`src/rtl/shared_pkg.sv`:
```
// Shared types and defaults for the FIFO read-side drain path.
package shared_pkg;

    localparam int FIFO_WIDTH_DEF = 16;

    // Encoding equals occupancy so the state doubles as the occ count.
    typedef enum logic [1:0] {
        EMPTY = 2'd0,
        ONE   = 2'd1,
        TWO   = 2'd2
    } buf_state_e;

endpackage

```
`src/rtl/skid_buf2.sv`:
```
// Two-entry register FIFO; head entry is always presented on head_dat_o.
// Latency: a push is visible at the head the cycle after the edge that writes it.
// Backpressure: caller must not push when full; pop while empty is ignored.
module skid_buf2
    import shared_pkg::*;
#(
    parameter int W = FIFO_WIDTH_DEF
) (
    input  logic         clk,
    input  logic         rst_n,
    input  logic         push_i,
    input  logic [W-1:0] push_dat_i,
    input  logic         pop_i,
    output logic [W-1:0] head_dat_o,
    output buf_state_e   state_o,
    output logic [1:0]   occ_o
);

    buf_state_e   state_q, state_d;
    logic [W-1:0] slot0_q, slot0_d;
    logic [W-1:0] slot1_q, slot1_d;

    always_ff @(posedge clk or negedge rst_n) begin
        if (!rst_n) begin
            state_q <= EMPTY;
            slot0_q <= '0;
            slot1_q <= '0;
        end else begin
            state_q <= state_d;
            slot0_q <= slot0_d;
            slot1_q <= slot1_d;
        end
    end

    // slot0 is the head; on a pop the second slot shifts forward.
    always_comb begin
        state_d = state_q;
        slot0_d = slot0_q;
        slot1_d = slot1_q;
        case (state_q)
            EMPTY: begin
                if (push_i) begin
                    slot0_d = push_dat_i;
                    state_d = ONE;
                end
            end
            ONE: begin
                case ({push_i, pop_i})
                    2'b10: begin
                        slot1_d = push_dat_i;
                        state_d = TWO;
                    end
                    2'b01: state_d = EMPTY;
                    2'b11: slot0_d = push_dat_i;
                    default: ;
                endcase
            end
            TWO: begin
                if (pop_i) begin
                    slot0_d = slot1_q;
                    if (push_i) slot1_d = push_dat_i;
                    else        state_d = ONE;
                end
            end
            default: state_d = EMPTY;
        endcase
    end

    assign head_dat_o = slot0_q;
    assign state_o    = state_q;
    assign occ_o      = state_q;

endmodule

```
`src/rtl/fifo_rd_stream.sv`:
```
// Drains a synchronous FIFO onto a valid/ready stream via a 2-entry buffer.
// Latency: 2 cycles from first fifo_rd_en to m_valid; 1 word/cycle sustained.
// Backpressure: reads stop once buffered plus in-flight words would exceed 2.
module fifo_rd_stream
    import shared_pkg::*;
#(
    parameter int FIFO_WIDTH = FIFO_WIDTH_DEF,
    parameter int CNT_WIDTH  = 32
) (
    input  logic                  clk,
    input  logic                  rst_n,
    input  logic                  fifo_empty,
    input  logic                  fifo_underflow,
    input  logic [FIFO_WIDTH-1:0] fifo_data_out,
    output logic                  fifo_rd_en,
    output logic                  m_valid,
    input  logic                  m_ready,
    output logic [FIFO_WIDTH-1:0] m_data,
    output logic [CNT_WIDTH-1:0]  words_out,
    output logic                  underflow_err
);

    logic                 inflight_q;
    logic [CNT_WIDTH-1:0] words_out_q;
    logic                 underflow_err_q;
    logic                 pop;
    logic [1:0]           occ;
    logic [2:0]           level;
    buf_state_e           buf_state;

    assign pop = m_valid && m_ready;

    // Projected occupancy after this cycle; pop never exceeds occ so no underflow.
    assign level      = {1'b0, occ} + {2'b00, inflight_q} - {2'b00, pop};
    assign fifo_rd_en = rst_n && !fifo_empty && (level < 3'd2);

    always_ff @(posedge clk or negedge rst_n) begin
        if (!rst_n) begin
            inflight_q      <= 1'b0;
            words_out_q     <= '0;
            underflow_err_q <= 1'b0;
        end else begin
            inflight_q      <= fifo_rd_en;
            words_out_q     <= words_out_q + {{(CNT_WIDTH-1){1'b0}}, pop};
            underflow_err_q <= underflow_err_q | fifo_underflow;
        end
    end

    skid_buf2 #(.W(FIFO_WIDTH)) u_buf (
        .clk        (clk),
        .rst_n      (rst_n),
        .push_i     (inflight_q),
        .push_dat_i (fifo_data_out),
        .pop_i      (pop),
        .head_dat_o (m_data),
        .state_o    (buf_state),
        .occ_o      (occ)
    );

    assign m_valid       = (buf_state != EMPTY);
    assign words_out     = words_out_q;
    assign underflow_err = underflow_err_q;

endmodule
```
`config.mk`:
```
export PLATFORM = ihp-sg13g2
export DESIGN_NAME = fifo_rd_stream
export DESIGN_NICKNAME = d
export VERILOG_FILES = /design/src/rtl/shared_pkg.sv /design/src/rtl/skid_buf2.sv /design/src/rtl/fifo_rd_stream.sv
export SDC_FILE = /design/constraint.sdc
export NUM_CORES = 1
export LEC_CHECK = 0
export BUFFER_PORTS_ARGS = -buffer_cell sg13g2_buf_2
export CAP_MARGIN = 20
export CORE_MARGIN = 22
export CORE_UTILIZATION = 57
export DETAILED_ROUTE_END_ITERATION = 12
export GPL_ROUTABILITY_DRIVEN = 0
export HOLD_SLACK_MARGIN = 0.1
export PLACE_DENSITY = 0.85
export SETUP_SLACK_MARGIN = 0.2
export SYNTH_ARGS = -nofsm -noshare
export SYNTH_HDL_FRONTEND = slang
export SYNTH_SLANG_ARGS = --single-unit
export TNS_END_PERCENT = 1
```
`constraint.sdc`:
```
create_clock -name clk -period 2 [get_ports clk]
set_input_delay 0.2 -clock clk [delete_from_list [all_inputs] [get_ports clk]]
set_output_delay 0.2 -clock clk [all_outputs]
set_load 0.1 [all_outputs]
```
## Yosys cells after proc, flatten, opt, wreduce, memory -nomap -nowiden

Cells that the tools add are included.

- Input bits: 21
- Output and inout bits: 51
- Register bits: 68
- Logic and storage cells: 46

- Bitwise logic cells: 1
- Reductions and logical operators: 11
- Equality and inequality tests: 12
- $add $sub $neg: 3
- Magnitude comparators: 1
- Mux-type cells: 12

Operator list:

| kind | number |
|---|---|
| two-way mux 16 bit | 5 |
| case mux 16 bit (3 select lines) | 1 |
| adder 32 x 1 -> 32 bit | 1 |
| case mux 16 bit (2 select lines) | 1 |
| AND reduction 4 bit | 3 |
| != test 2 bit, second input constant | 5 |
| equality test 2 bit, second input constant | 3 |
| two-way mux 2 bit | 3 |
| case mux 2 bit (3 select lines) | 1 |
| equality test 2 x 1 -> 1 bit, second input constant | 2 |
| case mux 2 bit (2 select lines) | 1 |
| nonzero test 2 bit | 2 |
| adder 2 x 1 -> 3 bit | 1 |
| logical AND 1 bit | 3 |
| < comparator 3 x 2 -> 1 bit, second input constant | 1 |
| != test 3 x 2 -> 1 bit, second input constant | 1 |
| nonzero test 3 bit | 1 |
| subtractor 3 x 1 -> 3 bit | 1 |
| zero test 2 bit | 1 |
| != test 2 x 1 -> 1 bit, second input constant | 1 |
| zero test 1 bit | 1 |
| bitwise OR 1 bit | 1 |

## Longest topological paths before layout

Gate-level depths: netlist of the first run.

- Depth after elaboration: 5
- Mapped depth: 6
- Gate-level depth less buffers: 5

## Cells and area by module

From an unflattened synthesis of the first run, not the netlist that was laid out.

- Cells, all modules: 241
- Area, all modules: 5,635.5 um^2

Modules (own cells, without submodules):

| module | area each (um^2) | times used | seq. area each (um^2) | cells each |
|---|---|---|---|---|
| fifo_rd_stream | 2,819.6 | 1 | 1,665.6 | 134 |
| skid_buf2 | 2,815.9 | 1 | 1,665.6 | 107 |

## Worst setup path after synthesis of the first run

OpenSTA, ideal clock, no wires.

- Path kind: register to register
- From: reg u_buf.state_q[0] (netlist: u_buf.occ_o[0])
- To: reg inflight_q
- Arrival: 1,325 ps
- Required time: 1,602 ps
- Library setup time: 398 ps
- Buffers on the path: 0
- Cell stages (with the launch flop): 4
- Path slack: 277 ps
- Period minus slack after synthesis: 1,723 ps
- Cells stage by stage: dfrbpq_1 -> o21ai_1 -> a21oi_1 -> nor3_1

- Cells in the longest elaborated chain, start to end: 5
- Elaborated cells on any way between the ends: 6
- Those cells by class: 2 x add/sub; 1 x order compare; 3 x reduce/logical

RTL lines:

| item | line | source |
|---|---|---|
| from (decl) | skid_buf2.sv:19 | `buf_state_e state_q, state_d;` |
| from (signal assigned) | skid_buf2.sv:29 | `state_q <= state_d;` |
| branches (longest 2 deep; another with adder 2 x 1 -> 3 bit) | n/a |  |
| subtractor 3 x 1 -> 3 bit (*) | fifo_rd_stream.sv:34 | `assign level = {1'b0, occ} + {2'b00, inflight_q} - {2'b00, pop};` |
| < comparator 3 x 2 -> 1 bit (*) | fifo_rd_stream.sv:35 | `assign fifo_rd_en = rst_n && !fifo_empty && (level < 3'd2);` |
| logical AND 1 bit (*) | fifo_rd_stream.sv:35 |  |
| named net fifo_rd_en | fifo_rd_stream.sv:15 | `output logic fifo_rd_en,` |
| to (signal assigned) | fifo_rd_stream.sv:43 | `inflight_q <= fifo_rd_en;` |
| to (decl) | fifo_rd_stream.sv:23 | `logic inflight_q;` |

Mark *: on every way through the listed nets, which the timed path passes.
A chain may end at the register's enable or synchronous reset.

## Final worst setup path of the first run

- From: in m_ready
- To: reg u_buf.slot1_q[12]

- Cells in the longest elaborated chain, start to end: 4
- Elaborated cells on any way between the ends: 5
- Those cells by class: 3 x eq/ne; 2 x reduce/logical

RTL lines:

| item | line | source |
|---|---|---|
| from (decl) | fifo_rd_stream.sv:17 | `input logic m_ready,` |
| logical AND 1 bit (*) | fifo_rd_stream.sv:31 | `assign pop = m_valid && m_ready;` |
| equality test 2 bit | skid_buf2.sv:48 | `case ({push_i, pop_i})` |
| != test 2 x 1 -> 1 bit (no source line) | n/a |  |
| AND reduction 4 bit (no source line) (*) | n/a |  |
| to (signal assigned) | skid_buf2.sv:31 | `slot1_q <= slot1_d;` |
| to (decl) | skid_buf2.sv:21 | `logic [W-1:0] slot1_q, slot1_d;` |

Every way passes the cells marked *; elsewhere a longest branch is shown, timed or not.

==> results of run 1 <==
kinds of logic after synthesis:
kind of cell / synth area share
AND/OR/NAND/NOR: 0.111
flip-flops: 0.601
multiplexers: 0.157
buffers and inverters: 0.0291
XOR/XNOR: 0.0838
AO/OA/AOI/OAI: 0.0180
worst paths after layout:
path,start,end,cells past startpoint
max,m_ready,u_buf.slot1_q[12]$_DFFE_PN0P_,7
min,words_out[31]$_DFF_PN0_,words_out[31]$_DFF_PN0_,1
max reg2reg,u_buf.occ_o[0]$_DFFE_PN0P_,u_buf.slot1_q[12]$_DFFE_PN0P_,5
min reg2reg,words_out[31]$_DFF_PN0_,words_out[31]$_DFF_PN0_,1
max in group asynchronous,rst_n,u_buf.head_dat_o[8]$_DFFE_PN0P_,5
min in group asynchronous,rst_n,u_buf.slot1_q[4]$_DFFE_PN0P_,2
layout make-up:
class	count	area, um^2
Fill cell	353	2270
Multi-Input combinational cell	156	2050
Inverter	8	43.5
Clock buffer	17	392
Timing Repair Buffer	112	1140
Sequential cell	68	3330
Clock inverter	12	65.3
per-stage QoR:
| stage | cell area, um^2 | power, mW | std cells | util | setup WS [ns] |
|---|---|---|---|---|---|
| 6_report | 7030 | 4.59 | 373 | 0.756 | 0.468 |
| 5_1_grt | 7030 | 4.74 | 373 | 0.756 | 0.375 |
| 4_1_cts | 7030 | 4.62 | 373 | 0.756 | 0.474 |
| 3_5_place_dp | 6230 | 3.59 | 323 | 0.669 | 0.505 |
| 3_3_place_gp | 6230 | 3.57 | 323 | 0.669 | 0.516 |
| 2_1_floorplan | 5540 | 3.33 | 242 | - | 0.277 |
sequential cells by signal (all words and copies together), names as in the netlist:
name,flops
u_buf.slot1_q,16
underflow_err,1
u_buf.occ_o,2
inflight_q,1
u_buf.head_dat_o,16
words_out,32
critical path, delay by kind of cell:
family          cells  cell delay [ns]
compound gates      1             0.41
buf+inv             4             0.86
simple gates        1             0.09
mux                 1             0.19
where the power goes:
| group | internal (mW) | switching [mW] |
|---|---|---|
| clock | 0.620 | 0.369 |
| combinational | 0.345 | 0.822 |
| sequential | 2.30 | 0.135 |
| total | 3.27 | 1.33 |
cell usage in the layout (no fill, tap or decap):
cell / count
nand4_1: 11
buf_2: 73
or2_1: 1
inv_1: 20
or4_1: 2
nor4_1: 3
nor2b_1: 2
xor2_1: 9
and2_1: 5
xnor2_1: 23
dlygate4sd3_1: 21
nand2_1: 12
dfrbpq_1: 68
o21ai_1: 7
buf_4: 2
nor3_1: 9
mux2_1: 48
buf_1: 17
nor2_1: 5
nor4_2: 1
nand2b_1: 1
a21oi_1: 4
nand3_1: 11
buf_8: 16
and3_1: 2
timing repair:
action,4_1_cts,5_1_grt
hold buffers,21,0
endpoints found under the hold margin,23,0
gates resized for setup,0,0
metal layers:
| layer | vias to the layer above | global-route usage | share of wire |
|---|---|---|---|
| Metal3 | 38 | 0.0990 | 0.40 |
| Metal5 | - | 0 | 0 |
| Metal1 | 1153 | - | - |
| Metal4 | 0 | 0 | 0.017 |
| Metal2 | 977 | 0.192 | 0.58 |
==> results.toml, run 1 <==
[clocking]
cts_buffer_depth = 2
clock-root-buffer = "buf_4"
htreeDepth = 4
cts.sinks = 68
cts.reportedPaths.clkPinSlew_ns = 0.03
clk-insertion-delay-late_ns = 0.33
numCtsBuffers = 17
cts_tree = "built"
post-cts-setup-buffer-count = 0

[min_path]
min_path_type = "flip-flop to flip-flop"

[status]
run_status = "complete, but fails checks"
failed_checks = "fanout limit"

[timing]
slew_headroom = 0.799
drv_fanout = 1
fin_crit_ns = 1.53
tns_ns = 0
timing.hold.ws_ns = 0.274
rsz0062_at_grt = "no"
setup-violations-final = 0
hold_viol_final = 0
fin_crit_sh = 0.766
fmax_mhz = 653
final_max_slew_viol_count = 0
max_slew.worst_pin.slew_ns = 0.505
finalClockSkew_ns = 0.00495

[worst_setup_path]
cp_slowest_cell = "o21ai_1"
critPathMaxStageDelay_ns = 0.41
crit_type = "input pin to flip-flop"
cp_max_fo = 8
endpoint_kind = "flip-flop"
cpMostUsedCell = "buf_2"
cp-start-kind = "input pin"
critical_path_arrival_ns = 1.74
crit_chain = "dlygate4sd3_1 -> buf_2 -> buf_1 -> and2_1 -> o21ai_1 -> buf_2 -> mux2_1"
crit_required_ns = 2.21
r2r_slack_ns = 0.53

[placement]
dp_hpwl_um = 7080
portBuffers = 71

[global_routing]
grt_overflow = 0
grt_pass1_vias = 2284
grt_pass1_wl_um = 15300
grt_max_degree = 17
antenna_found_initial = 0
grtUsageTotal = 0.0698

[logic_synthesis]
synth_area_leaders = "dfrbpq_1 (60%), mux2_1 (16%), xnor2_1 (6.0%)"
synthFlopType = "dfrbpq_1"
synth_nets = 263
ys_seq_area_frac = 0.601
yosysTopAreaCellShare = 0.601
synth_warnings = 1
synth_area_per_cell_um2 = 22.9
yosysMostFrequentCell = "dfrbpq_1"
synth_cell_types = 24
ys_ff_latch = 68
syn-cell-area_um2 = 5540
syn_inst = 242
yosys-top-cells-count = "dfrbpq_1 (68), mux2_1 (48), xnor2_1 (23)"
synth_top_area_cell = "dfrbpq_1"

[detailed_routing]
drc = 0
vias = 2168
routedWlPerCell_um = 26.2
drtPass1Iterations = 4
wl_um = 9780
wl_metal3_um = 3910
wl_metal4_um = 162
detail-route-antenna-nets = 0
routed_via_density = 5.81
drt_iter0_markers = 185
wl_metal2_um = 5710

[final_layout]
drive_gt1_frac = 0.247
nets = 384
syn2layout_area_growth_pct = 26.7
num_antenna_cells = 0

[die]
io_pins = 72
tapCellCount = 0
dieWidth_um = 143
die_area_um2 = 20300
rows = 25
coreArea_um2 = 9300
die_h_um = 143
start_util = 0.596

[power_and_ir_drop]
total_leakage_power_nw = 203
power_density_nw_per_um2 = 654
peakVddDrop_mv = 4.80

[flow_run]
max-cap-violations = 0
Note: power is estimated with default switching activity, not from simulation.
==> run 2: changes to the inputs <==
Settings changed: CORE_UTILIZATION 57 to 54, PLACE_DENSITY 0.85 to 0.81.
Clock period 2 ns to 1.5 ns, I/O delays scaled along.
==> run 2 against run 1 <==
The flow still finishes with violations (fanout limit); hold slack worse by 0.13 ns; highest routed layer unchanged; first-iteration DRC count is 58% lower; clock-buffer cell count did not move; sequential power is 34% higher; non-clock buffer count grew 13; critical path type is now flip-flop to output port; largest cell class unchanged.
==> results.toml, run 2 (synthesis gave the netlist of run 1 again) <==
[status]
run_status = "complete, but fails checks"
failed_checks = "fanout limit"

[detailed_routing]
routed_via_density = 5.59
drtPass1Iterations = 4
vias = 2159
detail-route-antenna-nets = 0
drc = 0
routedWlPerCell_um = 25.8
wl_um = 9970
drt_iter0_markers = 77

[min_path]
holdPathStages = 3
min_path_type = "input pin to flip-flop"

[power_and_ir_drop]
switching_share = 0.291
peakVddDrop_mv = 8.68
p_switching_mw = 1.79
internal_power_mw = 4.36
clkPwrFrac = 0.217
p_comb_frac = 0.254
power_frac_seq = 0.530
total_leakage_power_nw = 231
power_density_nw_per_um2 = 862

[clocking]
cts_tree = "built"
clk-insertion-delay-late_ns = 0.33
numCtsBuffers = 17
cts_buffer_depth = 2
htreeDepth = 4
cts.reportedPaths.clkPinSlew_ns = 0.03
cts.sinks = 68
clock-root-buffer = "buf_4"

[final_layout]
nets = 397
drive_gt1_frac = 0.244
final_cell_mix = "buf_2 (73), dfrbpq_1 (68), mux2_1 (48)"
num_antenna_cells = 0
fillers = 412
syn2layout_area_growth_pct = 28.7
multiInputGateArea_um2 = 2060
mostFrequentLayoutCell = "buf_2"
regArea_um2 = 3330
fin_cells = 386
largest_register_ffs = 32

[worst_setup_path]
crit_cells = 3
path_delay_family = "buffers and inverters"
cp_slowest_cell = "dfrbpq_1"
crit_chain = "nor2_1 -> inv_1 -> buf_2"
cp_max_fo = 8
crit_required_ns = 1.35
crit_type = "flip-flop to output port"
endpoint_kind = "output port"
cp-start-kind = "flip-flop"
crit_buf_inv = 2
critPathMaxStageDelay_ns = 0.24
reg2regPathDepth = 4
critical_path_arrival_ns = 1.12

[timing]
fin_crit_sh = 0.846
slew_headroom = 0.865
final_max_slew_viol_count = 0
finalClockSkew_ns = 0.00233
fin_crit_ns = 1.27
max_slew.worst_pin.slew_ns = 0.338
drv_fanout = 1
tns_ns = 0
setup-violations-final = 0
hold_viol_final = 0
rsz0062_at_grt = "yes"
fmax_mhz = 788
timing.hold.ws_ns = 0.144

[global_routing]
grt_pass1_wl_um = 15700
grt_overflow = 0
grtUsageTotal = 0.0668
grt_max_degree = 17
grt_pass1_vias = 2340
antenna_found_initial = 0

[die]
coreArea_um2 = 9910
tapCellCount = 0
dieWidth_um = 145
start_util = 0.560
rows = 26
io_pins = 72
die_h_um = 145
die_area_um2 = 21100

[placement]
placedCellCount = 330
dp_hpwl_um = 7320
portBuffers = 71

[flow_run]
max-cap-violations = 0
[run 2: worst reg2reg max path, stage delays in order, from the launching register on]
cell and delay (ns):
dfrbpq_1 0.22, nand4_1 0.21, or4_1 0.35, nor3_1 0.18, xor2_1 0.14
[run 2: path summary, 6_finish.rpt]
kind / start / end / slack (ns)
max: u_buf.occ_o[1]$_DFFE_PN0P_ / m_valid / 0.23
min: m_ready / u_buf.occ_o[1]$_DFFE_PN0P_ / 0.14
max in group asynchronous: rst_n / words_out[21]$_DFF_PN0_ / 0.60
min reg2reg: words_out[31]$_DFF_PN0_ / words_out[31]$_DFF_PN0_ / 0.28
min in group asynchronous: rst_n / u_buf.slot1_q[3]$_DFFE_PN0P_ / 0.40
max reg2reg: words_out[13]$_DFF_PN0_ / words_out[30]$_DFF_PN0_ / 0.28
[run 2: repair_timing]
action	CTS	global route
endpoints found under the setup margin	13	50
gates cloned	0	0
pin swaps	1	4
gates resized for setup	0	1
hold buffers	21	0
endpoints found under the hold margin	24	0
setup buffers	1	5
[run 2: metrics by stage]
step | power [mW] | area [um^2] | setup slack (ns) | util
after floorplan | 4.44 | 5550 | -0.0154 | -
after global placement | 4.77 | 6280 | 0.198 | 0.634
after detailed placement | 4.80 | 6280 | 0.180 | 0.634
after CTS | 6.17 | 7090 | 0.191 | 0.716
after global routing | 6.35 | 7130 | 0.131 | 0.720
final | 6.15 | 7130 | 0.230 | 0.720
[run 2: final cells by class]
| type | count | area share |
|---|---|---|
| timing repair buffer | 125 | 0.174 |
| clock inverter | 12 | 0.00916 |
| sequential | 68 | 0.467 |
| clock buffer | 17 | 0.0549 |
| multi-input combinational | 156 | 0.288 |
| inverter | 8 | 0.00610 |
[run 2: routing by layer]
layer,up-vias,track usage,routed length (um)
Metal5,-,0,0
Metal4,0,0,45
Metal3,15,0.0992,4100
Metal2,964,0.178,5820
Metal1,1180,-,-
[run 2: power groups by stage]
stage | Sequential [mW] | Clock, mW | Combinational [mW]
3_3_place_gp | 3.27 | 0 | 1.50
4_1_cts | 3.26 | 1.35 | 1.56
3_5_place_dp | 3.28 | 0 | 1.53
6_report | 3.26 | 1.33 | 1.56
5_1_grt | 3.30 | 1.42 | 1.63
2_1_floorplan | 4.05 | 0 | 0.398
